The PDK used here is IHP SG13G2 with a modified .lib file: the timing, capacitance and power values were changed, while the .lef, .gds and wire RC files are unchanged. All results below are for the modified .lib, and differ from what the original PDK gives.

--- src/rtl/madd_err_pkg.sv ---
// Shared types and default widths for the approximate-adder error accumulator.
package madd_err_pkg;

  localparam int unsigned DefaultW    = 3;
  localparam int unsigned DefaultCntW = 16;
  localparam int unsigned DefaultSumW = 24;

  typedef enum logic [1:0] {
    StIdle = 2'd0,
    StRun  = 2'd1,
    StDone = 2'd2
  } state_e;

endpackage

--- src/rtl/madd_err_acc_if.sv ---
// Vector stream into the error accumulator: valid/ready handshake plus operands,
// the approximate result under test and an end-of-session marker.
interface madd_err_acc_if
  import madd_err_pkg::*;
#(
  parameter int unsigned W = DefaultW
) ();

  logic         in_valid;
  logic         in_ready;
  logic [W-1:0] in_a;
  logic [W-1:0] in_b;
  logic [W:0]   in_approx;
  logic         in_last;

  modport master (
    output in_valid,
    output in_a,
    output in_b,
    output in_approx,
    output in_last,
    input  in_ready
  );

  modport slave (
    input  in_valid,
    input  in_a,
    input  in_b,
    input  in_approx,
    input  in_last,
    output in_ready
  );

endinterface

--- src/rtl/madd_err_abs.sv ---
// Exact reference sum of two W-bit operands and its absolute distance from the
// approximate adder's result. Purely combinational.
module madd_err_abs
  import madd_err_pkg::*;
#(
  parameter int unsigned W = DefaultW
) (
  input  logic [W-1:0] a_i,
  input  logic [W-1:0] b_i,
  input  logic [W:0]   approx_i,
  output logic [W:0]   exact_o,
  output logic [W:0]   abs_err_o
);

  // W+1 bits hold any W-bit sum, so neither the sum nor the difference can overflow.
  always_comb begin
    exact_o   = (W+1)'(a_i) + (W+1)'(b_i);
    abs_err_o = (exact_o >= approx_i) ? (exact_o - approx_i) : (approx_i - exact_o);
  end

endmodule

--- src/rtl/madd_err_acc.sv ---
// Error-statistics accumulator for an approximate adder. A session opens on
// start, accepts vectors until one flagged last, and reports vector count,
// nonzero-error count and saturating sum of absolute errors.
// Define MADD_ERR_MAX_EN to add the max_abs_err output and its register.
module madd_err_acc
  import madd_err_pkg::*;
#(
  parameter int unsigned W     = DefaultW,
  parameter int unsigned CNT_W = DefaultCntW,
  parameter int unsigned SUM_W = DefaultSumW
) (
  input  logic             clk,
  input  logic             rst,
  input  logic             start,
  madd_err_acc_if.slave    in_if,
  output logic             busy,
  output logic             done,
  output logic [CNT_W-1:0] vec_count,
  output logic [CNT_W-1:0] err_count,
  output logic [SUM_W-1:0] sum_abs_err
`ifdef MADD_ERR_MAX_EN
  ,
  output logic [W:0]       max_abs_err
`endif
);

  localparam logic [W:0] MaxExact = (W+1)'(2 * ((2 ** W) - 1));

  state_e           state_q, state_d;
  logic             last_seen_q, last_seen_d;
  logic             s1_valid_q, s1_valid_d;
  logic             s1_last_q, s1_last_d;
  logic [W:0]       s1_exact_q, s1_exact_d;
  logic [W:0]       s1_abs_q, s1_abs_d;
  logic             s2_last_q, s2_last_d;
  logic [CNT_W-1:0] vec_q, vec_d;
  logic [CNT_W-1:0] err_q, err_d;
  logic [SUM_W-1:0] sum_q, sum_d;
  logic [SUM_W:0]   sum_ext;
`ifdef MADD_ERR_MAX_EN
  logic [W:0]       max_q, max_d;
`endif

  logic [W:0] exact;
  logic [W:0] abs_err;
  logic       in_ready;
  logic       accept;

  madd_err_abs #(
    .W(W)
  ) u_abs (
    .a_i      (in_if.in_a),
    .b_i      (in_if.in_b),
    .approx_i (in_if.in_approx),
    .exact_o  (exact),
    .abs_err_o(abs_err)
  );

  // Handshake: a session stops taking vectors once its last one is in.
  always_comb begin
    in_ready = (state_q == StRun) && !last_seen_q;
    accept   = in_if.in_valid && in_ready;
  end

  assign in_if.in_ready = in_ready;

  // Next state: stage 1 captures the error, stage 2 folds it into the statistics.
  always_comb begin
    state_d     = state_q;
    last_seen_d = last_seen_q;
    s1_valid_d  = accept;
    s1_last_d   = accept && in_if.in_last;
    s1_exact_d  = exact;
    s1_abs_d    = abs_err;
    s2_last_d   = s1_valid_q && s1_last_q;
    vec_d       = vec_q;
    err_d       = err_q;
    sum_d       = sum_q;
    sum_ext     = {1'b0, sum_q} + (SUM_W+1)'(s1_abs_q);
`ifdef MADD_ERR_MAX_EN
    max_d       = max_q;
`endif

    if (s1_valid_q) begin
      if (vec_q != '1) vec_d = vec_q + CNT_W'(1);
      if ((s1_abs_q != '0) && (err_q != '1)) err_d = err_q + CNT_W'(1);
      sum_d = sum_ext[SUM_W] ? '1 : sum_ext[SUM_W-1:0];
`ifdef MADD_ERR_MAX_EN
      if (s1_abs_q > max_q) max_d = s1_abs_q;
`endif
    end

    if (accept && in_if.in_last) last_seen_d = 1'b1;

    unique case (state_q)
      StIdle, StDone: begin
        if (start) begin
          state_d     = StRun;
          last_seen_d = 1'b0;
          s1_valid_d  = 1'b0;
          s1_last_d   = 1'b0;
          s1_exact_d  = '0;
          s1_abs_d    = '0;
          s2_last_d   = 1'b0;
          vec_d       = '0;
          err_d       = '0;
          sum_d       = '0;
`ifdef MADD_ERR_MAX_EN
          max_d       = '0;
`endif
        end
      end
      StRun: begin
        // s2_last_q marks the cycle after the final statistics update.
        if (s2_last_q) state_d = StDone;
      end
      default: state_d = StIdle;
    endcase
  end

  // State and pipeline registers with synchronous reset.
  always_ff @(posedge clk) begin
    if (rst) begin
      state_q     <= StIdle;
      last_seen_q <= 1'b0;
      s1_valid_q  <= 1'b0;
      s1_last_q   <= 1'b0;
      s1_exact_q  <= '0;
      s1_abs_q    <= '0;
      s2_last_q   <= 1'b0;
      vec_q       <= '0;
      err_q       <= '0;
      sum_q       <= '0;
`ifdef MADD_ERR_MAX_EN
      max_q       <= '0;
`endif
    end else begin
      state_q     <= state_d;
      last_seen_q <= last_seen_d;
      s1_valid_q  <= s1_valid_d;
      s1_last_q   <= s1_last_d;
      s1_exact_q  <= s1_exact_d;
      s1_abs_q    <= s1_abs_d;
      s2_last_q   <= s2_last_d;
      vec_q       <= vec_d;
      err_q       <= err_d;
      sum_q       <= sum_d;
`ifdef MADD_ERR_MAX_EN
      max_q       <= max_d;
`endif
    end
  end

  // The registered exact sum of two W-bit operands can never exceed 2*(2^W-1).
  assert property (@(posedge clk) disable iff (rst) s1_valid_q |-> (s1_exact_q <= MaxExact));

  assign busy        = (state_q == StRun);
  assign done        = (state_q == StDone);
  assign vec_count   = vec_q;
  assign err_count   = err_q;
  assign sum_abs_err = sum_q;
`ifdef MADD_ERR_MAX_EN
  assign max_abs_err = max_q;
`endif

endmodule

--- src/flat_wrapper.sv ---
// flat-port wrapper written by rule: the top's interface ports become plain ports
module madd_err_acc_flat import madd_err_pkg::*;
#(
  parameter int unsigned W     = DefaultW,
  parameter int unsigned CNT_W = DefaultCntW,
  parameter int unsigned SUM_W = DefaultSumW
)
  (clk, rst, start, busy, done, vec_count, err_count, sum_abs_err, in_if_in_valid, in_if_in_a, in_if_in_b, in_if_in_approx, in_if_in_last, in_if_in_ready);
  madd_err_acc_if #(.W(W)) in_if_i ();
  input  logic clk;
  input  logic rst;
  input  logic start;
  output logic busy;
  output logic done;
  output logic [CNT_W-1:0] vec_count;
  output logic [CNT_W-1:0] err_count;
  output logic [SUM_W-1:0] sum_abs_err;
  input wire logic [$bits(in_if_i.in_valid)-1:0] in_if_in_valid;
  input wire logic [$bits(in_if_i.in_a)-1:0] in_if_in_a;
  input wire logic [$bits(in_if_i.in_b)-1:0] in_if_in_b;
  input wire logic [$bits(in_if_i.in_approx)-1:0] in_if_in_approx;
  input wire logic [$bits(in_if_i.in_last)-1:0] in_if_in_last;
  output wire logic [$bits(in_if_i.in_ready)-1:0] in_if_in_ready;
  assign in_if_i.in_valid = in_if_in_valid;
  assign in_if_i.in_a = in_if_in_a;
  assign in_if_i.in_b = in_if_in_b;
  assign in_if_i.in_approx = in_if_in_approx;
  assign in_if_i.in_last = in_if_in_last;
  assign in_if_in_ready = in_if_i.in_ready;
  madd_err_acc #(.W(W), .CNT_W(CNT_W), .SUM_W(SUM_W)) u_core (.clk(clk), .rst(rst), .start(start), .in_if(in_if_i), .busy(busy), .done(done), .vec_count(vec_count), .err_count(err_count), .sum_abs_err(sum_abs_err));
endmodule
--- config.mk ---
export PLATFORM = ihp-sg13g2
export DESIGN_NAME = madd_err_acc_flat
export DESIGN_NICKNAME = d
export VERILOG_FILES = /design/src/rtl/madd_err_pkg.sv /design/src/rtl/madd_err_acc_if.sv /design/src/rtl/madd_err_abs.sv /design/src/rtl/madd_err_acc.sv /design/src/flat_wrapper.sv
export SDC_FILE = /design/constraint.sdc
export NUM_CORES = 1
export LEC_CHECK = 0
export ABC_AREA = 0
export BUFFER_PORTS_ARGS = -buffer_cell sg13g2_buf_4
export CORE_ASPECT_RATIO = 1.4
export CORE_UTILIZATION = 40
export CTS_BUF_LIST = sg13g2_buf_16
export DETAILED_ROUTE_END_ITERATION = 7
export LIB_FILES = /design/modified/sg13g2_stdcell_typ_1p20V_25C.lib
export PLACE_DENSITY = 0.59
export SLEW_MARGIN = 5
export SYNTH_ARGS = -nofsm -noshare
export SYNTH_HDL_FRONTEND = slang
export SYNTH_SLANG_ARGS = --single-unit
--- constraint.sdc ---
create_clock -name clk -period 1.6 [get_ports clk]
set_input_delay 0.24 -clock clk [delete_from_list [all_inputs] [get_ports clk]]
set_output_delay 0.24 -clock clk [all_outputs]
set_load 0.1 [all_outputs]
--- ihp-sg13g2_excerpts/config.mk ---
# Some lines of ihp-sg13g2/config.mk
# A value set with ?= is a default, which the design's own settings replace.
export DONT_USE_CELLS += \
sg13g2_lgcp_1 \
sg13g2_sighold \
sg13g2_slgcp_1 \
sg13g2_dfrbp_2
export IO_PLACER_V ?= Metal2
export IO_PLACER_H ?= Metal3
export MIN_ROUTING_LAYER    ?= Metal2
export MAX_ROUTING_LAYER    ?= Metal5
--- ihp-sg13g2_excerpts/tech.lef ---
# Some lines of ihp-sg13g2/lef/sg13g2_tech.lef
LAYER Metal2
  TYPE ROUTING ;
  DIRECTION VERTICAL ;
  PITCH 0.48 ;
  WIDTH 0.20 ;
END Metal2
LAYER Metal3
  TYPE ROUTING ;
  DIRECTION HORIZONTAL ;
  PITCH 0.42 ;
  WIDTH 0.20 ;
END Metal3
LAYER Metal4
  TYPE ROUTING ;
  DIRECTION VERTICAL ;
  PITCH 0.48 ;
  WIDTH 0.20 ;
END Metal4
LAYER Metal5
  TYPE ROUTING ;
  DIRECTION HORIZONTAL ;
  PITCH 0.42 ;
  WIDTH 0.20 ;
END Metal5
# Some lines of ihp-sg13g2/lef/sg13g2_stdcell.lef
SITE CoreSite
  CLASS CORE ;
  SIZE 0.48 BY 3.78 ;
END CoreSite
--- ihp-sg13g2_excerpts/setRC.tcl ---
# Some lines of ihp-sg13g2/setRC.tcl
# kohm/um and pF/um, for estimates until the routed wires are extracted.
set_layer_rc -layer Metal2 -resistance 2.53519E-03 -capacitance 1.69121E-04
set_layer_rc -layer Metal3 -resistance 1.54329E-03 -capacitance 1.82832E-04
set_layer_rc -layer Metal4 -resistance 6.31424E-04 -capacitance 1.66454E-04
set_layer_rc -layer Metal5 -resistance 6.84051E-04 -capacitance 8.57431E-05
set_wire_rc -signal -resistance 2.07259E-03 -capacitance 1.73072E-04
set_wire_rc -clock -resistance 2.48603E-03 -capacitance 1.44812E-04
--- ihp-sg13g2_excerpts/modified/cells.lib ---
/* modified .lib (not the original values) */
/* An excerpt, not the whole library; the values are the modified ones that the flow read. It holds,
   for a selection of cell families, the type with the most instances after synthesis of run 1. Some
   cells of the worst setup path after synthesis of run 1 are included. Some of that path's arcs
   have their delay table, with only the index points near the path's slews and loads. The other
   tables are samples, cut to their first index points. Other cells, attributes and tables are
   omitted. */
/* /design/modified/sg13g2_stdcell_typ_1p20V_25C.lib (modified) */
library (sg13g2_stdcell_typ_1p20V_25C) {
  delay_model : table_lookup;
  capacitive_load_unit (1,pf);
  leakage_power_unit : "1pW";
  time_unit : "1ns";
  voltage_unit : "1V";
  nom_voltage : 1.2;
  power_lut_template (POWER_7x7ds1) {
    variable_1 : input_transition_time;
    variable_2 : total_output_net_capacitance;
  }
  lu_table_template (TIMING_DELAY_7x7ds1) {
    variable_1 : input_net_transition;
    variable_2 : total_output_net_capacitance;
  }
  power_lut_template (passive_POWER_7x1ds1) {
    variable_1 : input_transition_time;
  }
  cell (sg13g2_a21oi_1) {
    area : 9.072;
    cell_leakage_power : 147.675;
    pin (Y) {
      direction : "output";
      function : "!((A1*A2)+B1)";
      max_capacitance : 0.3;
      timing () {
        related_pin : "A1";
        timing_sense : negative_unate;
        timing_type : combinational;
        cell_rise (TIMING_DELAY_7x7ds1) {
          index_1 ("0.0186, 0.0966, 0.174");
          index_2 ("0.001, 0.0234, 0.039");
          values ( \
            "0.0304916, 0.116157, 0.174678", \
            "0.0472211, 0.137255, 0.196052", \
            "0.0563788, 0.154994, 0.214539" \
          );
        }
      }
      internal_power () {
        related_pin : "B1";
        rise_power (POWER_7x7ds1) {
          index_1 ("0.0186, 0.0966");
          index_2 ("0.001, 0.0234");
          values ( \
            "0.00180792, 0.00216864", \
            "0.00176, 0.00196801" \
          );
        }
      }
    }
    pin (A1) {
      direction : "input";
      capacitance : 0.00274267;
    }
    pin (A2) {
      direction : "input";
      capacitance : 0.00277504;
    }
    pin (B1) {
      direction : "input";
      capacitance : 0.00261924;
    }
  }
  cell (sg13g2_and3_1) {
    area : 12.7008;
    cell_leakage_power : 164.261;
    pin (X) {
      direction : "output";
      function : "(A*B*C)";
      max_capacitance : 0.3;
    }
    pin (A) {
      direction : "input";
      capacitance : 0.00284001;
    }
    pin (B) {
      direction : "input";
      capacitance : 0.00281614;
    }
    pin (C) {
      direction : "input";
      capacitance : 0.00282518;
    }
  }
  cell (sg13g2_and4_1) {
    area : 14.5152;
    pin (X) {
      direction : "output";
      function : "(A*B*C*D)";
      max_capacitance : 0.3;
      timing () {
        related_pin : "C";
        timing_sense : positive_unate;
        timing_type : combinational;
        cell_rise (TIMING_DELAY_7x7ds1) {
          index_1 ("0.0186, 0.0966, 0.174");
          index_2 ("0.001, 0.0234, 0.039");
          values ( \
            "0.142461, 0.229837, 0.277213", \
            "0.172184, 0.259863, 0.307574", \
            "0.194839, 0.283724, 0.331564" \
          );
        }
      }
    }
    pin (A) {
      direction : "input";
      capacitance : 0.00265414;
    }
    pin (B) {
      direction : "input";
      capacitance : 0.00279528;
    }
    pin (C) {
      direction : "input";
      capacitance : 0.00279013;
    }
    pin (D) {
      direction : "input";
      capacitance : 0.00279905;
    }
  }
  cell (sg13g2_buf_1) {
    area : 7.2576;
    cell_leakage_power : 114.73;
    pin (X) {
      direction : "output";
      function : "A";
      max_capacitance : 0.3;
    }
    pin (A) {
      direction : "input";
      capacitance : 0.00212759;
    }
  }
  cell (sg13g2_buf_4) {
    area : 14.5152;
    pin (X) {
      direction : "output";
      function : "A";
      max_capacitance : 1.2;
      timing () {
        related_pin : "A";
        timing_sense : positive_unate;
        timing_type : combinational;
        cell_rise (TIMING_DELAY_7x7ds1) {
          index_1 ("0.0186, 0.0966");
          index_2 ("0.001, 0.0936");
          values ( \
            "0.0460608, 0.0952068", \
            "0.0731653, 0.12308" \
          );
        }
      }
    }
    pin (A) {
      direction : "input";
      capacitance : 0.00348002;
    }
  }
  cell (sg13g2_dfrbpq_1) {
    area : 48.9888;
    cell_leakage_power : 663.671;
    pin (Q) {
      direction : "output";
      function : "IQ";
      max_capacitance : 0.3;
      timing () {
        related_pin : "CLK";
        timing_sense : non_unate;
        timing_type : rising_edge;
        cell_rise (TIMING_DELAY_7x7ds1) {
          index_1 ("0.0186, 0.0966");
          index_2 ("0.0648, 0.108, 0.18");
          values ( \
            "0.353579, 0.479098, 0.688234", \
            "0.393378, 0.51898, 0.72825" \
          );
        }
      }
    }
    pin (CLK) {
      direction : "input";
      capacitance : 0.00240962;
      internal_power () {
        rise_power (passive_POWER_7x1ds1) {
          index_1 ("0.0186, 0.0966");
          values ( \
            "0.0130352, 0.0125794" \
          );
        }
      }
    }
    pin (D) {
      direction : "input";
      capacitance : 0.00123507;
    }
    pin (RESET_B) {
      direction : "input";
      capacitance : 0.00442539;
    }
    ff (IQ,IQN) {
      clear : "RESET_B'";
      clocked_on : "CLK";
      next_state : "D";
    }
  }
  cell (sg13g2_inv_1) {
    area : 5.4432;
    cell_leakage_power : 115.926;
    pin (Y) {
      direction : "output";
      function : "!(A)";
      max_capacitance : 0.3;
      timing () {
        related_pin : "A";
        timing_sense : negative_unate;
        timing_type : combinational;
        cell_rise (TIMING_DELAY_7x7ds1) {
          index_1 ("0.0186, 0.0966");
          index_2 ("0.001, 0.0234");
          values ( \
            "0.0125445, 0.0517871", \
            "0.0242984, 0.0777012" \
          );
        }
      }
    }
    pin (A) {
      direction : "input";
      capacitance : 0.00278143;
    }
  }
  cell (sg13g2_mux2_1) {
    area : 18.144;
    cell_leakage_power : 453.264;
    pin (X) {
      direction : "output";
      function : "(!S*A0)+(S*A1)";
      max_capacitance : 0.3;
      timing () {
        related_pin : "A0";
        timing_sense : positive_unate;
        timing_type : combinational;
        cell_rise (TIMING_DELAY_7x7ds1) {
          index_1 ("0.0186, 0.0966, 0.174");
          index_2 ("0.001, 0.0234");
          values ( \
            "0.0769849, 0.1458", \
            "0.111591, 0.18073", \
            "0.13514, 0.20515" \
          );
        }
      }
    }
    pin (A0) {
      direction : "input";
      capacitance : 0.00269713;
    }
    pin (A1) {
      direction : "input";
      capacitance : 0.00279807;
    }
    pin (S) {
      direction : "input";
      capacitance : 0.0048988;
    }
  }
  cell (sg13g2_nand2_1) {
    area : 7.2576;
    cell_leakage_power : 95.8698;
    pin (Y) {
      direction : "output";
      function : "!(A*B)";
      max_capacitance : 0.3;
    }
    pin (A) {
      direction : "input";
      capacitance : 0.00251076;
    }
    pin (B) {
      direction : "input";
      capacitance : 0.00259096;
    }
  }
  cell (sg13g2_nand4_1) {
    area : 10.8864;
    pin (Y) {
      direction : "output";
      function : "!(A*B*C*D)";
      max_capacitance : 0.3;
      timing () {
        related_pin : "D";
        timing_sense : negative_unate;
        timing_type : combinational;
        cell_fall (TIMING_DELAY_7x7ds1) {
          index_1 ("0.0186, 0.0966");
          index_2 ("0.001, 0.0234");
          values ( \
            "0.0522625, 0.164361", \
            "0.0685402, 0.182691" \
          );
        }
      }
    }
    pin (A) {
      direction : "input";
      capacitance : 0.0024978;
    }
    pin (B) {
      direction : "input";
      capacitance : 0.002619;
    }
    pin (C) {
      direction : "input";
      capacitance : 0.00263529;
    }
    pin (D) {
      direction : "input";
      capacitance : 0.00260943;
    }
  }
  cell (sg13g2_nor2_1) {
    area : 7.2576;
    cell_leakage_power : 131.019;
    pin (Y) {
      direction : "output";
      function : "!(A+B)";
      max_capacitance : 0.3;
      internal_power () {
        related_pin : "B";
        rise_power (POWER_7x7ds1) {
          index_1 ("0.0186, 0.0966");
          index_2 ("0.001, 0.0234");
          values ( \
            "0.00145998, 0.00173305", \
            "0.00140546, 0.0015675" \
          );
        }
      }
    }
    pin (A) {
      direction : "input";
      capacitance : 0.00307109;
    }
    pin (B) {
      direction : "input";
      capacitance : 0.00294825;
    }
  }
  cell (sg13g2_nor3_2) {
    area : 16.3296;
    pin (Y) {
      direction : "output";
      function : "!(A+B+C)";
      max_capacitance : 0.6;
      timing () {
        related_pin : "B";
        timing_sense : negative_unate;
        timing_type : combinational;
        cell_rise (TIMING_DELAY_7x7ds1) {
          index_1 ("0.0186, 0.0966");
          index_2 ("0.001, 0.0468, 0.078");
          values ( \
            "0.0504641, 0.210128, 0.317183", \
            "0.06961, 0.232821, 0.340298" \
          );
        }
      }
    }
    pin (A) {
      direction : "input";
      capacitance : 0.00581729;
    }
    pin (B) {
      direction : "input";
      capacitance : 0.00580932;
    }
    pin (C) {
      direction : "input";
      capacitance : 0.00562757;
    }
  }
  cell (sg13g2_o21ai_1) {
    area : 9.072;
    cell_leakage_power : 169.698;
    pin (Y) {
      direction : "output";
      function : "!((A1+A2)*B1)";
      max_capacitance : 0.3;
      timing () {
        related_pin : "A1";
        timing_sense : negative_unate;
        timing_type : combinational;
        cell_rise (TIMING_DELAY_7x7ds1) {
          index_1 ("0.0186, 0.0966, 0.174");
          index_2 ("0.001, 0.0234");
          values ( \
            "0.0380997, 0.127467", \
            "0.0543485, 0.145938", \
            "0.0649139, 0.161746" \
          );
        }
      }
    }
    pin (A1) {
      direction : "input";
      capacitance : 0.00293325;
    }
    pin (A2) {
      direction : "input";
      capacitance : 0.00290632;
    }
    pin (B1) {
      direction : "input";
      capacitance : 0.00279238;
    }
  }
  cell (sg13g2_or2_1) {
    area : 9.072;
    cell_leakage_power : 173.491;
    pin (X) {
      direction : "output";
      function : "(A+B)";
      max_capacitance : 0.3;
      timing () {
        related_pin : "A";
        timing_sense : positive_unate;
        timing_type : combinational;
        cell_rise (TIMING_DELAY_7x7ds1) {
          index_1 ("0.0186, 0.0966, 0.174");
          index_2 ("0.001, 0.0234, 0.039");
          values ( \
            "0.047348, 0.102766, 0.13925", \
            "0.0785655, 0.134424, 0.170952", \
            "0.0986975, 0.155286, 0.19178" \
          );
        }
      }
    }
    pin (A) {
      direction : "input";
      capacitance : 0.00278969;
    }
    pin (B) {
      direction : "input";
      capacitance : 0.00259575;
    }
  }
  cell (sg13g2_tiehi) {
    area : 7.2576;
    cell_leakage_power : 96.9704;
    pin (L_HI) {
      direction : "output";
      function : "1";
    }
  }
  cell (sg13g2_xnor2_1) {
    area : 14.5152;
    cell_leakage_power : 192.819;
    pin (Y) {
      direction : "output";
      function : "!(A^B)";
      max_capacitance : 0.3;
      timing () {
        related_pin : "A";
        timing_sense : non_unate;
        timing_type : combinational;
        cell_rise (TIMING_DELAY_7x7ds1) {
          index_1 ("0.0186, 0.0966");
          index_2 ("0.001, 0.0234, 0.039");
          values ( \
            "0.0462367, 0.158453, 0.234895", \
            "0.0696471, 0.185796, 0.262547" \
          );
        }
      }
    }
    pin (A) {
      direction : "input";
      capacitance : 0.00590288;
    }
    pin (B) {
      direction : "input";
      capacitance : 0.00534273;
    }
  }
}
(results with the modified .lib)
### Word-level counts from Yosys, hierarchy flattened

Cells that the tools add are included.

* register bits: 66
* input bits: 15
* output and inout port bits: 59
* logic and storage cells: 59

* $add $sub $neg: 6
* order comparisons: 1
* equal/unequal tests: 6
* muxes and demuxes: 27
* reductions and logical operators: 10

Operators by type and width (number)
* 16-bit two-way mux: 8
* 24-bit two-way mux: 4
* 16-bit by 1-bit adder with 16-bit output (second input constant): 2
* 16-bit != test (second input constant): 2
* 24-bit by 4-bit adder with 25-bit output: 1
* 4-bit two-way mux: 3
* 1-bit two-way mux: 9
* 4-bit subtractor: 2
* 1-bit logical AND: 5
* 3-bit by 3-bit adder with 4-bit output: 1
* 4-bit >= comparator: 1
* 2-bit two-way mux: 2
* 2-bit case mux with 2 select lines: 1
* 4-bit nonzero test: 1
* 2-bit by 1-bit == test with 1-bit output (second input constant): 1
* 2-bit == test (second input constant): 1
* 2-bit logical NOT: 1
* 2-bit by 1-bit != test with 1-bit output (second input constant): 1
* 2-bit != test (second input constant): 1
* 2-bit AND reduction: 1
* 2-bit OR reduction: 1
* 1-bit logical NOT: 1

### Longest topological paths before layout

Gate-level depths: netlist of run 1.

* depth after elaboration: 7
* mapped depth: 9

### Modules after synthesis

From an unflattened synthesis of run 1, not the netlist that was laid out.

* cell total of the unflattened synthesis: 418
* area, all modules: 6662.3 um2

By module, submodules not included
* madd_err_acc: times used 1, cells each 358, area an instance 6020.1 um2
* madd_err_abs: times used 1, cells each 60, area an instance 642.2 um2

### Least setup slack after synthesis of run 1

OpenSTA, ideal clock, no wires.

* path kind: register to register
* start: register u_core.sum_q[4], in the netlist u_core.sum_abs_err[4]
* end: register u_core.sum_q[8], in the netlist u_core.sum_abs_err[8]
* library setup time: 129 ps
* arrival: 1503 ps
* required time: 1471 ps
* slack: -32 ps
* cell stages (with the launch flop): 10
* path buffers: 2
* cell sequence: dfrbpq_1 > and3_1 > buf_4 > and4_1 > buf_4 > nand4_1 > nand2b_2 > and4_2 > and2_1 > nor3_2

* cells in the longest elaborated chain, start to end: 5

RTL lines
* from (decl): RTL line madd_err_acc.sv:38 `logic [SUM_W-1:0] sum_q, sum_d;`
* from (signal assigned): RTL line madd_err_acc.sv:147 `sum_q <= sum_d;`
* 24-bit by 4-bit adder with 25-bit output *: RTL line madd_err_acc.sv:79 `sum_ext = {1'b0, sum_q} + (SUM_W+1)'(s1_abs_q);`
* 24-bit two-way mux *: RTL line madd_err_acc.sv:87 `sum_d = sum_ext[SUM_W] ? '1 : sum_ext[SUM_W-1:0];`
* 24-bit two-way mux *: RTL line madd_err_acc.sv:84 `if (s1_valid_q) begin`
* 24-bit two-way mux: RTL line madd_err_acc.sv:97 `if (start) begin`
* 24-bit two-way mux *: RTL line madd_err_acc.sv:95 `unique case (state_q)`

Mark *: on every way between the ends. The rest lies on a longest branch, timed or not.
A chain may end at the register's enable or synchronous reset.

### Final worst setup path of run 1

Ends and elaborated chain as after synthesis.

### Use of the excerpt's cells after synthesis of run 1

Instances and area
* dfrbpq_1: number 66, area 3233.3 um2
* nor2_1: number 48, area 348.4 um2
* a21oi_1: number 40, area 362.9 um2
* nand2_1: number 26, area 188.7 um2
* inv_1: number 25, area 136.1 um2
* buf_1: number 18, area 130.6 um2
* xnor2_1: number 17, area 246.8 um2
* and3_1: number 14, area 177.8 um2
* o21ai_1: number 11, area 99.8 um2
* nand4_1: number 8, area 87.1 um2
* and4_1: number 6, area 87.1 um2
* or2_1: number 6, area 54.4 um2
* mux2_1: number 2, area 36.3 um2
* buf_4: number 2, area 29.0 um2
* nor3_2: number 1, area 16.3 um2
* tiehi: number 1, area 7.3 um2
* other types (15): number 135, area 1447.7 um2
* total: number 426, area 6689.5 um2

### Worst setup path after synthesis of run 1, arc by arc

OpenSTA, ideal clock, no wires.

* path kind: register to register
* launch clock arrival: 0.0000 ns

Arc by arc
* dfrbpq_1: timing arc CLK->Q, edges rise->rise, input slew 0.0000 ns, fanout 6, load capacitance 0.1142 pF, cell delay 0.4876 ns
* and3_1: timing arc C->X, edges rise->rise, input slew 0.4905 ns, fanout 1, load capacitance 0.0036 pF, cell delay 0.2288 ns
* buf_4: timing arc A->X, edges rise->rise, input slew 0.0508 ns, fanout 6, load capacitance 0.0169 pF, cell delay 0.0658 ns
* and4_1: timing arc C->X, edges rise->rise, input slew 0.0231 ns, fanout 1, load capacitance 0.0036 pF, cell delay 0.1544 ns
* buf_4: timing arc A->X, edges rise->rise, input slew 0.0563 ns, fanout 6, load capacitance 0.0168 pF, cell delay 0.0676 ns
* nand4_1: timing arc D->Y, edges rise->fall, input slew 0.0232 ns, fanout 4, load capacitance 0.0162 pF, cell delay 0.1291 ns
* nand2b_2: timing arc A_N->Y, edges fall->fall, input slew 0.1746 ns, fanout 5, load capacitance 0.0137 pF, cell delay 0.1121 ns
* and4_2: timing arc D->X, edges fall->fall, input slew 0.0401 ns, fanout 2, load capacitance 0.0058 pF, cell delay 0.1121 ns
* and2_1: timing arc B->X, edges fall->fall, input slew 0.0414 ns, fanout 1, load capacitance 0.0058 pF, cell delay 0.0884 ns
* nor3_2: timing arc B->Y, edges fall->rise, input slew 0.0420 ns, fanout 1, load capacitance 0.0012 pF, cell delay 0.0570 ns

* arrival: 1.5029 ns
* required time: 1.4709 ns
* slack: -0.0320 ns

(results with the modified .lib)
==> flow_summary.yaml, run 1 <==
run_status:
  status: "finished, violations left"
  violations: "max-fanout violations"
synthesis:
  yosysUniqueCellTypes: 31
  ys_top_cells_by_count: "dfrbpq_1, nor2_1, a21oi_1, nor3_1, nand2_1"
  synth_compound_area_share_pct: 11.7
  synth.largest_area_cell: "dfrbpq_1"
  muxShareOfSynthArea_pct: 0.542
  synth-simple-area-share_pct: 28.2
  synth_comb_area_leader: "simple AND/OR/NAND/NOR gates"
  synth_xor_area_share_pct: 6.73
  synth_top_area_share_pct: 48.3
  synthMostInstantiatedCell: "dfrbpq_1"
  avgSynthCellArea_um2: 15.7
  synth_seq_area_share_pct: 48.3
  ys_ff_latch: 66
  syn_inst: 426
  yosys-top-cells-area: "dfrbpq_1, a21oi_1, nor2_1, nor3_1, xnor2_1"
  synthesis.area_um2: 6690
  ys.flop_type: "dfrbpq_1"
  ys_warn_count: 1
floorplan:
  io_pins: 74
  placementRows: 40
  nWellTaps: 0
  dieWidth_um: 144
  fp.dieH_um: 188
  coreArea_um2: 16500
  die-area_um2: 27100
  floorplan.initialDensity_pct: 40.6
sta:
  drv_slew: 0
  hold_viol: 0
  setup_tns_ns: 0
  min_period_over_period_pct: 85.7
  slew_headroom_pct: 90.6
  fmax_mhz: 729
  finalCriticalPeriod_ns: 1.37
  setup_viol: 0
  rsz0062_at_grt: "false"
  tightest_slew_ns: 0.236
  skew_ns: 0.00315
  drv_fanout: 1
final_layout:
  antenna-diode-count: 0
  final_area_um2: 9020
  fin_nets: 592
  utilization_pct: 54.7
  drive_gt1_share_pct: 17.0
  num-fill-cells: 936
  syn_to_final_growth_pct: 34.8
cts:
  clock_sinks: 66
  cts_buffers: 17
  ctsHtreeMaxLevel: 4
  cts-resized-gates: 0
  postCtsSetupBuffers: 0
  cts_tree: "done"
  clkLatencyLatePin_ns: 0.13
  cts-root-buf: "buf_16"
  clk_pin_slew_ns: 0.01
  cts_buffer_depth: 2
  postCtsHoldBufs: 0
detailed_routing:
  wl_um: 12200
  num_vias: 3223
  avgRoutedWirePerCell_um: 20.7
  metal4_length_um: 196
  via_per_inst: 5.47
  drtIter0Drc: 287
  wl_metal2_um: 7190
  wl_metal3_um: 4810
  drtPass1Iterations: 4
  drc_errors: 0
  drtAntennaViolNets: 0
global_route:
  grt_pass1_vias: 3193
  grt_first_pass_wirelength_um: 19700
  antenna_found_initial: 0
  grt-ovfl-total: 0
  grt_start_max_net_pins: 17
  track_usage_pct: 6.35
pwr:
  total_power_mw: 5.19
  powerDensity_nw_per_um2: 576
  leakagePower_nw: 808
  vdd_ir_drop_max_v: 0.00506
worst_setup_path:
  critical_path_required_ns: 1.60
  arrival_ns: 1.37
  crit_family: "simple AND/OR/NAND/NOR gates"
  crit_buf_inv: 0
  r2r-end: "u_core.sum_abs_err[8]$_SDFF_PP0_"
  worstSetupPathType: "flop to flop"
  r2r_start: "u_core.sum_abs_err[4]$_SDFF_PP0_"
  critPathSlowestCell: "and4_1"
  ff2ff_path_depth: 7
  critPathLaunchType: "flop"
  crit_path_max_fanout: 6
  crit_path_end_kind: "flop"
  r2r_slack_ns: 0.23
  crit_end: "u_core.sum_abs_err[8]$_SDFF_PP0_"
  setup.worst_path.start: "u_core.sum_abs_err[4]$_SDFF_PP0_"
  cp.depth: 7
  slowest_delay_ns: 0.27
  path_cells: "and3_1 > and4_1 > nand4_1 > nand2b_2 > and4_2 > and2_1 > nor3_2"
hold_path:
  min_from: "rst"
  hp-class: "primary input to flop"
placed_design:
  gp_congestion: 0.503
  placed_area_um2: 8170
  dpl.hpwl_um: 9530
  portBuffers: 73
run:
  drv_cap: 0
[report_power, final]
part,internal (mW),switching (mW)
Sequential,2.67,0.0106
Clock,1.74,0.566
Combinational,0.0770,0.121
[logic make-up (layout without fill, tap and decap cells)]
family / after synthesis / after routing
buffers and inverters: 45 / 143
and+or+nand+nor: 206 / 206
DFF: 66 / 66
muxes: 2 / 2
AOI/OAI and AO/OA: 75 / 75
other: 1 / 66
xor gates and xnor gates: 31 / 31
[worst min path at each step]
| stage | endpoint | slack, ns | cells after the start |
|---|---|---|---|
| 3_5_place_dp | u_core.s2_last_q$_SDFF_PP0_ | 0.24 | 2 |
| 4_1_cts | u_core.state_q[0]$_SDFFE_PP0P_ | 0.20 | 2 |
| 5_1_grt | u_core.state_q[0]$_SDFFE_PP0P_ | 0.21 | 2 |
| 3_3_place_gp | u_core.s2_last_q$_SDFF_PP0_ | 0.25 | 2 |
| 2_1_floorplan | u_core.s2_last_q$_SDFF_PP0_ | 0.23 | 2 |
| 6_report | u_core.state_q[0]$_SDFFE_PP0P_ | 0.22 | 2 |
[through the flow]
step           hold slack, ns  std cells  setup slack [ns]
5_1_grt                 0.211        589             0.141
6_report                0.218        589             0.228
3_3_place_gp            0.249        558             0.262
2_1_floorplan           0.232        491            0.0158
4_1_cts                 0.205        589             0.225
3_5_place_dp            0.244        558             0.238
[metal layers]
metal,vias to the layer above,track usage [%],share of wire (%)
Metal3,44,8.89,39
Metal1,1783,-,-
Metal5,-,0,0
Metal4,0,0.0337,1.6
Metal2,1396,17.6,59
[layout make-up]
cell class	count	area, µm²	share of cell area [%]
clock buffers	17	771	8.55
clock inverters	14	76.2	0.845
inverters	25	136	1.51
multi-input cells	314	3150	35.0
flip-flops and latches	66	3240	35.9
tie cells	66	479	5.31
repair buffers	87	1160	12.9
[worst reg2reg max path, stage delays in order, from the launching register on]
cell      delay (ns)
dfrbpq_2        0.21
and3_1          0.20
and4_1          0.27
nand4_1         0.18
nand2b_2        0.12
and4_2          0.13
and2_1          0.09
nor3_2          0.06
[flip-flops by register name, summed over array words and instances, names as in the netlist, 2 cells and up]
| register | cells |
|---|---|
| u_core.err_count | 16 |
| u_core.sum_abs_err | 24 |
| u_core.vec_count | 16 |
| u_core.state_q | 2 |
| u_core.s1_abs_q | 4 |
[placed cells by master (no fill, tap or decap), types with 11 or more instances in the layout]
| master | netlist | layout |
|---|---|---|
| o21ai_1 | 11 | 11 |
| a21oi_1 | 40 | 40 |
| xnor2_1 | 17 | 17 |
| nor2_1 | 48 | 48 |
| buf_4 | 2 | 73 |
| xor2_1 | 14 | 14 |
| nand2_1 | 26 | 26 |
| inv_1 | 25 | 39 |
| nand2b_1 | 12 | 12 |
| and2_1 | 14 | 14 |
| nor3_1 | 31 | 31 |
| buf_1 | 18 | 14 |
| dfrbpq_1 | 66 | 63 |
| a221oi_1 | 13 | 13 |
| tiehi | 1 | 66 |
| nand3_1 | 16 | 16 |
| buf_16 | 0 | 17 |
| and3_1 | 14 | 14 |
Power figures use the tool's default switching activity.
==> run 2: changes to the inputs <==
PLACE_DENSITY = 0.63   (was 0.59)
(results with the modified .lib)
==> run 2 against run 1 <==
  * The run still ends with max-fanout violations unresolved
  * Non-clock buffer count down 1
  * Flip-flop and latch count is the same
  * Combinational power hardly changed
  * Highest routed layer unchanged
==> flow_summary.yaml, run 2 (synthesis gave the netlist of run 1 again) <==
run_status:
  status: "finished, violations left"
  violations: "max-fanout violations"
worst_setup_path:
  worstSetupPathType: "flop to flop"
  critPathLaunchType: "flop"
  crit_path_end_kind: "flop"
  r2r_slack_ns: 0.23
  r2r_start: "u_core.sum_abs_err[4]$_SDFF_PP0_"
  ff2ff_path_depth: 7
  slowest_delay_ns: 0.27
  crit_path_max_fanout: 6
  path_cells: "and3_1 > and4_1 > nand4_1 > nand2b_2 > and4_2 > and2_1 > nor3_2"
  critPathSlowestCell: "and4_1"
  critical_path_required_ns: 1.60
  arrival_ns: 1.37
  r2r-end: "u_core.sum_abs_err[8]$_SDFF_PP0_"
cts:
  postCtsSetupBuffers: 0
  cts-resized-gates: 0
  clkLatencyLatePin_ns: 0.13
  cts_buffer_depth: 2
  postCtsHoldBufs: 0
  ctsHtreeMaxLevel: 4
  clk_pin_slew_ns: 0.01
  cts_tree: "done"
  clock_sinks: 66
  cts-root-buf: "buf_16"
  cts_buffers: 17
final_layout:
  fin_nets: 591
  largest_reg_flops: 24
  drive_gt1_share_pct: 17.0
  final_cell_mix: "buf_4, tiehi, dfrbpq_1"
  final_common_cell: "buf_4"
  num-fill-cells: 940
  syn_to_final_growth_pct: 34.7
  antenna-diode-count: 0
detailed_routing:
  drtPass1Iterations: 4
  num_vias: 3263
  avgRoutedWirePerCell_um: 20.6
  wl_metal3_um: 4730
  wl_metal2_um: 7120
  drtAntennaViolNets: 0
  drc_errors: 0
  via_per_inst: 5.55
  drtIter0Drc: 211
  metal4_length_um: 238
  wl_um: 12100
floorplan:
  floorplan.initialDensity_pct: 40.6
  fp.dieH_um: 188
  die-area_um2: 27100
  io_pins: 74
  placementRows: 40
  coreArea_um2: 16500
  dieWidth_um: 144
  nWellTaps: 0
sta:
  setup_tns_ns: 0
  hold_viol: 0
  fmax_mhz: 729
  slew_headroom_pct: 90.9
  drv_slew: 0
  setup_viol: 0
  tightest_slew_ns: 0.228
  final.setup.worst_slack_ns: 0.228
  drv_fanout: 1
  min_period_over_period_pct: 85.7
  rsz0062_at_grt: "false"
  skew_ns: 0.00610
  finalCriticalPeriod_ns: 1.37
run:
  drv_cap: 0
global_route:
  grt_first_pass_wirelength_um: 19600
  grt-ovfl-total: 0
  grt_start_max_net_pins: 17
  grt_pass1_vias: 3155
  track_usage_pct: 6.27
  antenna_found_initial: 0
hold_path:
  hp-class: "primary input to flop"
  hold_depth: 2
  min_from: "rst"
  whs_endpoint: "u_core.state_q[0]$_SDFFE_PP0P_"
placed_design:
  dpl_worst_slack_ns: 0.240
  dpl.hpwl_um: 9430
  portBuffers: 73
  gp_congestion: 0.495
pwr:
  leakagePower_nw: 812
  vdd_ir_drop_max_v: 0.00618
  powerDensity_nw_per_um2: 577
run 2: where the power goes:
| part | switching, mW | internal [mW] |
|---|---|---|
| clock | 0.573 | 1.74 |
| combinational | 0.120 | 0.0759 |
| sequential | 0.0103 | 2.67 |
| total | 0.704 | 4.49 |
run 2: area by class of cell:
cell class              instances  area [µm²]  share of cell area [%]
flip-flops and latches         66        3240                    36.0
tie cells                      66         479                    5.32
clock buffers                  17         771                    8.56
repair buffers                 86        1150                    12.8
clock inverters                14        76.2                   0.846
multi-input cells             314        3150                    35.0
inverters                      25         136                    1.51
run 2: how the worst max path moves through the flow:
stage | startpoint | end | depth (start not counted)
5_1_grt | u_core.sum_abs_err[4]$_SDFF_PP0_ | u_core.sum_abs_err[8]$_SDFF_PP0_ | 7
3_3_place_gp | u_core.sum_abs_err[4]$_SDFF_PP0_ | u_core.sum_abs_err[8]$_SDFF_PP0_ | 7
6_report | u_core.sum_abs_err[4]$_SDFF_PP0_ | u_core.sum_abs_err[8]$_SDFF_PP0_ | 7
4_1_cts | u_core.sum_abs_err[4]$_SDFF_PP0_ | u_core.sum_abs_err[8]$_SDFF_PP0_ | 7
3_5_place_dp | u_core.sum_abs_err[4]$_SDFF_PP0_ | u_core.sum_abs_err[8]$_SDFF_PP0_ | 7
2_1_floorplan | u_core.sum_abs_err[7]$_SDFF_PP0_ | u_core.sum_abs_err[8]$_SDFF_PP0_ | 8
run 2: routing by layer:
| layer | vias up | global-route usage [%] | part of all wire, % |
|---|---|---|---|
| Metal5 | - | 0 | 0 |
| Metal2 | 1425 | 17.4 | 59 |
| Metal3 | 63 | 8.75 | 39 |
| Metal1 | 1775 | - | - |
| Metal4 | 0 | 0 | 2.0 |
run 2: metrics by stage:
stage	utilization [%]	hold slack (ns)	total power, mW	area [µm²]	std cells
6_report	54.7	0.221	5.20	9010	588
3_3_place_gp	49.5	0.244	2.89	8160	557
2_1_floorplan	-	0.232	2.83	7170	491
4_1_cts	54.7	0.207	5.23	9010	588
5_1_grt	54.7	0.205	5.32	9010	588
3_5_place_dp	49.5	0.244	2.89	8160	557
run 2: worst max-delay path, delay by kind of cell (launching register included):
kind,cells,cell delay [ns]
flops,1,0.21
simple gates,7,1.05
==> run 3: changes to the inputs <==
SYNTH_HIERARCHICAL = 1   (was unset)
(results with the modified .lib)
==> run 3 against run 2 <==
  * Highest routed layer unchanged
  * Final cell count down 0.34%
  * The flow still finishes with violations (max-fanout violations)
  * Clock power about the same
  * Critical path type is now primary input to flop
  * Register-to-register slack gained 0.11 ns
==> flow_summary.yaml, run 3 <==
run_status:
  status: "finished, violations left"
  violations: "max-fanout violations"
final_layout:
  drive_gt1_share_pct: 16.4
  antenna-diode-count: 0
  utilization_pct: 56.4
  fin_nets: 589
  final_area_um2: 9020
  num-fill-cells: 917
  syn_to_final_growth_pct: 35.9
  largest_reg_flops: 24
  final_cell_mix: "buf_4, dfrbpq_1, tiehi"
  final_common_cell: "buf_4"
worst_setup_path:
  setup.worst_path.start: "in_if_in_a[1]"
  critical_path_required_ns: 1.60
  r2r_start: "u_core/sum_abs_err[1]$_SDFF_PP0_"
  arrival_ns: 1.30
  r2r_slack_ns: 0.34
  critPathLaunchType: "primary input"
  path_cells: "buf_4 > xnor2_1 > o21ai_1 > a221oi_1 > a221oi_1 > a21oi_2 > mux2_1 > nor4_2 > xnor2_1 > and2_1"
  ff2ff_path_depth: 7
  critPathSlowestCell: "xnor2_1"
  r2r-end: "u_core/sum_abs_err[22]$_SDFF_PP0_"
  crit_path_max_fanout: 7
  crit_path_end_kind: "flop"
  slowest_delay_ns: 0.21
  worstSetupPathType: "primary input to flop"
sta:
  skew_ns: 0.00560
  fmax_mhz: 773
  setup_tns_ns: 0
  drv_fanout: 1
  min_period_over_period_pct: 80.8
  slew_headroom_pct: 89.5
  finalCriticalPeriod_ns: 1.29
  tightest_slew_ns: 0.263
  rsz0062_at_grt: "false"
  setup_viol: 0
  hold_viol: 0
  drv_slew: 0
cts:
  cts_tree: "done"
  cts-root-buf: "buf_16"
  cts_buffers: 17
  cts_buffer_depth: 2
  clk_pin_slew_ns: 0.01
  postCtsHoldBufs: 0
  clock_sinks: 66
  clkLatencyLatePin_ns: 0.13
  cts-resized-gates: 0
  postCtsSetupBuffers: 0
  ctsHtreeMaxLevel: 4
hold_path:
  min_from: "rst"
  whs_endpoint: "u_core/state_q[0]$_SDFFE_PP0P_"
  hold_depth: 2
  hp-class: "primary input to flop"
global_route:
  grt-ovfl-total: 0
  grt_pass1_vias: 3210
  grt_start_max_net_pins: 17
  antenna_found_initial: 0
  track_usage_pct: 6.47
  grt_first_pass_wirelength_um: 19800
pwr:
  powerDensity_nw_per_um2: 578
  total_power_mw: 5.22
  vdd_ir_drop_max_v: 0.00799
  leakagePower_nw: 748
placed_design:
  dpl.hpwl_um: 9500
  portBuffers: 73
  placed_area_um2: 8180
  gp_congestion: 0.491
detailed_routing:
  avgRoutedWirePerCell_um: 20.9
  via_per_inst: 5.42
  top_layer: "Metal4"
  drtAntennaViolNets: 0
  drtPass1Iterations: 4
  wl_metal2_um: 7360
  wl_um: 12300
  drc_errors: 0
  metal4_length_um: 197
  num_vias: 3178
  wl_metal3_um: 4700
  drtIter0Drc: 169
synthesis:
  avgSynthCellArea_um2: 16.0
  ys_warn_count: 5
  synthesis.area_um2: 6640
  syn_inst: 416
floorplan:
  nWellTaps: 0
  die-area_um2: 27000
  coreArea_um2: 16000
  dieWidth_um: 144
  placementRows: 39
  io_pins: 74
  fp.dieH_um: 187
  floorplan.initialDensity_pct: 41.5
run:
  drv_cap: 0
run 3: area by class of cell:
cell class                      count  area [µm²]  share of cell area [%]
Sequential cell                    66        3230                    35.8
Timing Repair Buffer               88        1170                    12.9
Clock inverter                     14        76.2                   0.844
Inverter                           22         120                    1.33
Clock buffer                       17         771                    8.54
Multi-Input combinational cell    313        3180                    35.2
Tie cell                           66         479                    5.31
run 3: how the worst max path moves through the flow:
stage,endpoint,depth (start not counted)
CTS,u_core/sum_abs_err[22]$_SDFF_PP0_,7
detailed placement,u_core/s1_abs_q[1]$_SDFF_PP0_,10
floorplan,u_core/vec_count[14]$_SDFF_PP0_,7
global placement,u_core/s1_abs_q[1]$_SDFF_PP0_,10
global route,u_core/s1_abs_q[1]$_SDFF_PP0_,10
finish,u_core/s1_abs_q[1]$_SDFF_PP0_,10
run 3: critical path: cells and delay by family:
kind	cells	cell delay, ns
muxes	1	0.17
xor gates and xnor gates	2	0.30
AOI/OAI and AO/OA	4	0.36
buffers and inverters	1	0.05
and+or+nand+nor	2	0.17
run 3: metal layers:
layer   GRT usage [%]  vias to the layer above
Metal4         0.0487                        0
Metal5              0                        -
Metal2           17.6                     1354
Metal3           8.97                       55
Metal1              -                     1769
run 3: where the power goes:
group | internal (mW) | switching (mW)
Clock | 1.74 | 0.569
Sequential | 2.67 | 0.0115
Combinational | 0.0850 | 0.134
Total | 4.50 | 0.715
run 3: per-stage QoR:
stage,hold WS [ns],worst slack [ns],std cells
2_1_floorplan,0.264,0.170,481
3_3_place_gp,0.269,0.279,555
3_5_place_dp,0.271,0.199,555
4_1_cts,0.210,0.337,586
5_1_grt,0.197,0.251,586
6_report,0.219,0.307,586
